## src/rtl/sipo_pkg.sv

```systemverilog
// Shared definitions for the SIPO word receiver.
// Build option: SIPO_PARITY_EN appends one even-parity bit to every frame.
package sipo_pkg;

  // Output buffer occupancy; ST_FULL doubles as the valid flag.
  typedef enum logic {
    ST_EMPTY = 1'b0,
    ST_FULL  = 1'b1
  } buf_state_t;

  // Even parity: XOR over data bits plus parity bit must come out to this.
  localparam logic EVEN = 1'b0;

`ifdef SIPO_PARITY_EN
  localparam int PARITY_BITS = 1;
`else
  localparam int PARITY_BITS = 0;
`endif

  // Counter width able to hold the value frame_len (clog2(frame_len+1)).
  function automatic int sipo_cw(input int frame_len);
    int w;
    w = 0;
    for (int i = 0; i < 31; i++) begin
      if ((1 << i) < (frame_len + 1)) w = i + 1;
    end
    return (w < 1) ? 1 : w;
  endfunction

endpackage

```

## src/rtl/sipo_shift_stage.sv

```systemverilog
// n-bit right-shift register: new bit enters the MSB, so after n shifts
// the first-received bit sits in bit 0. No counting lives here.
module sipo_shift_stage #(
  parameter int n = 4
) (
  input  logic         clk,
  input  logic         reset,
  input  logic         shift_en,
  input  logic         clear,
  input  logic         SI,
  output logic [n-1:0] sh
);

  // Shift on enable; synchronous clear wins over the shift.
  always_ff @(posedge clk or posedge reset) begin
    if (reset) begin
      sh <= '0;
    end else if (clear) begin
      sh <= '0;
    end else if (shift_en) begin
      sh <= {SI, sh[n-1:1]};
    end
  end

endmodule

```

## src/rtl/sipo_word_receiver.sv

```systemverilog
// Serial-in parallel-out word receiver with a one-word valid/ready buffer.
// Bit 0 arrives first. A word completing while the buffer is full and not
// being drained is dropped and flagged on the sticky overrun output.
// Build option: SIPO_PARITY_EN adds a trailing even-parity bit per frame and
// the parity_err output.
module sipo_word_receiver
  import sipo_pkg::*;
#(
  parameter  int n  = 4,
  localparam int CW = sipo_cw(n + PARITY_BITS)
) (
  input  logic          clk,
  input  logic          reset,
  input  logic          SI,
  input  logic          shift_en,
  input  logic          clear,
  output logic [n-1:0]  Q,
  output logic          valid,
  input  logic          ready,
  output logic          overrun,
  output logic [CW-1:0] bit_cnt
`ifdef SIPO_PARITY_EN
  ,
  output logic          parity_err
`endif
);

  // Index of the final bit in a frame (parity bit when enabled).
  localparam logic [CW-1:0] LAST = CW'(n - 1 + PARITY_BITS);

  logic [n-1:0]  sh;
  logic [n-1:0]  word_next;
  logic          stage_en;
  logic          complete;
  logic [CW-1:0] bit_cnt_reg;
  logic [n-1:0]  q_reg;
  logic          overrun_reg;
  logic          overrun_next;
  logic          load_q;
  buf_state_t    state_reg;
  buf_state_t    state_next;

  assign complete = shift_en && (bit_cnt_reg == LAST);

`ifdef SIPO_PARITY_EN
  // The parity bit is not shifted in; data already sits aligned in sh.
  logic parity_err_reg;
  logic parity_err_next;
  assign stage_en        = shift_en && (bit_cnt_reg != LAST);
  assign word_next       = sh;
  assign parity_err_next = ((^sh) ^ SI) != EVEN;
  assign parity_err      = parity_err_reg;
`else
  // The completing bit is taken straight from SI, so sh[0] is never needed.
  logic sh_lsb_unused;
  assign stage_en      = shift_en;
  assign word_next     = {SI, sh[n-1:1]};
  assign sh_lsb_unused = sh[0];
`endif

  sipo_shift_stage #(.n(n)) u_shift (
    .clk      (clk),
    .reset    (reset),
    .shift_en (stage_en),
    .clear    (clear),
    .SI       (SI),
    .sh       (sh)
  );

  // Frame position: advances per strobe, wraps on the completing bit.
  always_ff @(posedge clk or posedge reset) begin
    if (reset) begin
      bit_cnt_reg <= '0;
    end else if (clear) begin
      bit_cnt_reg <= '0;
    end else if (shift_en) begin
      bit_cnt_reg <= complete ? '0 : bit_cnt_reg + CW'(1);
    end
  end

  // Buffer state and sticky overrun registers.
  always_ff @(posedge clk or posedge reset) begin
    if (reset) begin
      state_reg   <= ST_EMPTY;
      overrun_reg <= 1'b0;
    end else begin
      state_reg   <= state_next;
      overrun_reg <= overrun_next;
    end
  end

  // Buffer next-state: load on completion unless full and stalled.
  always_comb begin
    state_next   = state_reg;
    overrun_next = overrun_reg;
    load_q       = 1'b0;
    if (clear) begin
      state_next   = ST_EMPTY;
      overrun_next = 1'b0;
    end else begin
      case (state_reg)
        ST_EMPTY: begin
          if (complete) begin
            state_next = ST_FULL;
            load_q     = 1'b1;
          end
        end
        ST_FULL: begin
          if (complete) begin
            if (ready) load_q = 1'b1;
            else       overrun_next = 1'b1;
          end else if (ready) begin
            state_next = ST_EMPTY;
          end
        end
        default: state_next = ST_EMPTY;
      endcase
    end
  end

  // Holding register; clear leaves the last word in place.
  always_ff @(posedge clk or posedge reset) begin
    if (reset) begin
      q_reg <= '0;
`ifdef SIPO_PARITY_EN
      parity_err_reg <= 1'b0;
`endif
    end else if (load_q) begin
      q_reg <= word_next;
`ifdef SIPO_PARITY_EN
      parity_err_reg <= parity_err_next;
`endif
    end
  end

  assign Q       = q_reg;
  assign valid   = (state_reg == ST_FULL);
  assign overrun = overrun_reg;
  assign bit_cnt = bit_cnt_reg;

endmodule

```

## config.mk

```make
export PLATFORM = asap7
export DESIGN_NAME = sipo_word_receiver
export DESIGN_NICKNAME = d
export VERILOG_FILES = /design/src/rtl/sipo_pkg.sv /design/src/rtl/sipo_shift_stage.sv /design/src/rtl/sipo_word_receiver.sv
export SDC_FILE = /design/constraint.sdc
export NUM_CORES = 1
export LEC_CHECK = 0
export BUFFER_PORTS_ARGS = -buffer_cell BUFx2_ASAP7_75t_R
export CAP_MARGIN = 20
export CORE_UTILIZATION = 47
export CORNER = TC
export DETAILED_ROUTE_END_ITERATION = 10
export PLACE_DENSITY = 0.76
export SETUP_SLACK_MARGIN = 40.0
export SLEW_MARGIN = 5
export SYNTH_ARGS = -nofsm -noshare
export SYNTH_HDL_FRONTEND = slang
export SYNTH_HIERARCHICAL = 1
export SYNTH_MINIMUM_KEEP_SIZE = 0
export SYNTH_SLANG_ARGS = --single-unit
```

## constraint.sdc

```tcl
# times in ps, capacitances in fF
create_clock -name clk -period 170 [get_ports clk]
set_input_delay 34 -clock clk [delete_from_list [all_inputs] [get_ports clk]]
set_output_delay 34 -clock clk [all_outputs]
set_load 1 [all_outputs]
```

==> results.toml <==
[placed_design]
numPortBuffers = 14
place_area_um2 = 11.04
dp_hpwl_um = 120.2
dp.cells = 119
gp_congestion = 0.4763

[synth]
ys.warnings.count = 33
avgSynthCellArea_um2 = 0.1387
syn_area_um2 = 8.325
synth_cells = 60

[global_routing]
grtUsagem3_pct = 12.67
track_usage_pct = 6.287
grt_pass1_vias = 643
grt_max_degree = 10
grt.busiest_layer = "M3"
grt_pass1_wl_um = 278
use_m2_pct = 12.51
grtUsagem4_pct = 2.927
overflow = 0

[floorplanning]
io_pins = 15
chipWidth_um = 6.208
rows = 15
dieArea_um2 = 38.54
start_util_pct = 49.44
fp.dieH_um = 6.208
coreArea_um2 = 16.84

[clock_tree]
htree_levels = 1
cts_tree = "built"
clkTransAtPathRegs_ps = 21
clkLatencyLatePin_ps = 40
cts-root-buf = "BUFx2"
cts_buffers = 3
cts.sinks = 12
clock_path_buffers = 2

[sta]
max_freq_mhz = 5068
setup_ws_ps = -27.30
clock_skew_ps = 2.869
worst_pin_slew_ps = 81.91
finalHoldViolations = 0
whs_ps = 9.462
finalMaxSlewViolations = 0
slew_headroom_pct = 74.40
setup_viol = 12
final.min_clock_period_ps = 197.3
period_share_pct = 116.1
rsz0062_at_grt = "true"

[critical_path]
reg2reg_depth = 4
worstSetupPathType = "reg2reg"
critPathArrivalTime_ps = 222
reg2reg_slack_ps = -27
cp.required_ps = 195
end_kind = "flip-flop"
cp-start-kind = "flip-flop"
cp_max_fo = 7

[route]
ant_nets = 0
vias_per_cell = 5.188
drt_iter0_drc = 0
first_pass_iters = 1
drt-total-wl_um = 178
post-route-drc-count = 0
routedWlPerCell_um = 1.290
vias = 716

[finish]
syn_to_final_growth_pct = 55.17
drive_above_1_share_pct = 52.78
nets = 116
n_antenna_cell = 0
largest_reg_flops = 4
instances_no_fill = 138
final_area_um2 = 12.92

[pwr]
p_per_area_mw_per_mm2 = 15830
p_leak_nw = 10.45
ir_worst_vdd_v = 0.004848
p_total_uw = 204.5

[outcome]
violations = "setup timing"
outcome = "finished, violations left"

[hold_path]
hp-class = "in2async"

[job]
cap_viol_max_count = 0
[layout make-up]
| class | instances | area (um2) |
|---|---|---|
| tie cells | 12 | 0.5249 |
| clock buffers | 3 | 0.2187 |
| multi-input cells | 28 | 2.814 |
| flip-flops and latches | 12 | 4.549 |
| fillers | 85 | 3.922 |
| well taps | 30 | 0.8748 |
| repair buffers | 36 | 3.106 |
| inverters | 17 | 0.8311 |
[power breakdown]
group,internal [mW],switching (mW),total [mW]
sequential,0.0740,0.00420,0.0782
combinational,0.0517,0.0313,0.0830
clock,0.0182,0.0251,0.0433
total,0.144,0.0606,0.205
[metal layers]
| metal | up-vias | wire [um] |
|---|---|---|
| M1 | 267 | - |
| M2 | 386 | 59 |
| M3 | 51 | 91 |
| M4 | 12 | 18 |
| M5 | 0 | 8 |
| M6 | 0 | 0 |
| M7 | - | 0 |
[path summary, 6_finish.rpt]
| path | from | endpoint |
|---|---|---|
| min | reset | u_shift/sh[1]$_DFFE_PP0P_ |
| max in group asynchronous | reset | Q[2]$_DFFE_PP0P_ |
| max | bit_cnt[2]$_DFFE_PP0P_ | overrun$_DFFE_PP0P_ |
| max reg2reg | bit_cnt[2]$_DFFE_PP0P_ | overrun$_DFFE_PP0P_ |
| min reg2reg | overrun$_DFFE_PP0P_ | overrun$_DFFE_PP0P_ |
| min in group clk | clear | overrun$_DFFE_PP0P_ |
[what timing repair did]
action	in CTS	in global routing
pin swaps	6	4
endpoints found under the hold margin	3	0
gates resized for setup	13	0
hold buffers	1	0
endpoints found under the setup margin	19	19
setup buffers	10	5
[worst max-delay path, cell delays in order (launching register included)]
cell,delay (ps)
DFFASRHQNx1,66
INVx3,10
OR4x2,56
OR3x1,36
AOI21x1,13
[cells in the final DEF, fill, tap and decap left out, drive strengths merged]
| cell | n |
|---|---|
| OAI21 | 1 |
| DFFASRHQN | 12 |
| OA211 | 2 |
| AND3 | 2 |
| TIEHI | 12 |
| NAND2 | 2 |
| BUF | 39 |
| OA21 | 6 |
| XNOR2 | 1 |
| AOI21 | 1 |
| OR4 | 1 |
| NOR2 | 3 |
| OR3 | 6 |
| AND2 | 2 |
| INV | 17 |
| AO21 | 1 |
[stage by stage]
stage	utilization [%]	worst slack, ps	setup TNS (ps)
4_1_cts	74.11	-26.42	-197.2
6_report	76.71	-27.30	-222.8
2_1_floorplan	-	-19.92	-88.89
3_3_place_gp	65.54	-21.32	-106.0
5_1_grt	76.71	-32.80	-279.7
3_5_place_dp	65.54	-27.26	-128.3
Note: power is estimated with default switching activity, not from simulation.
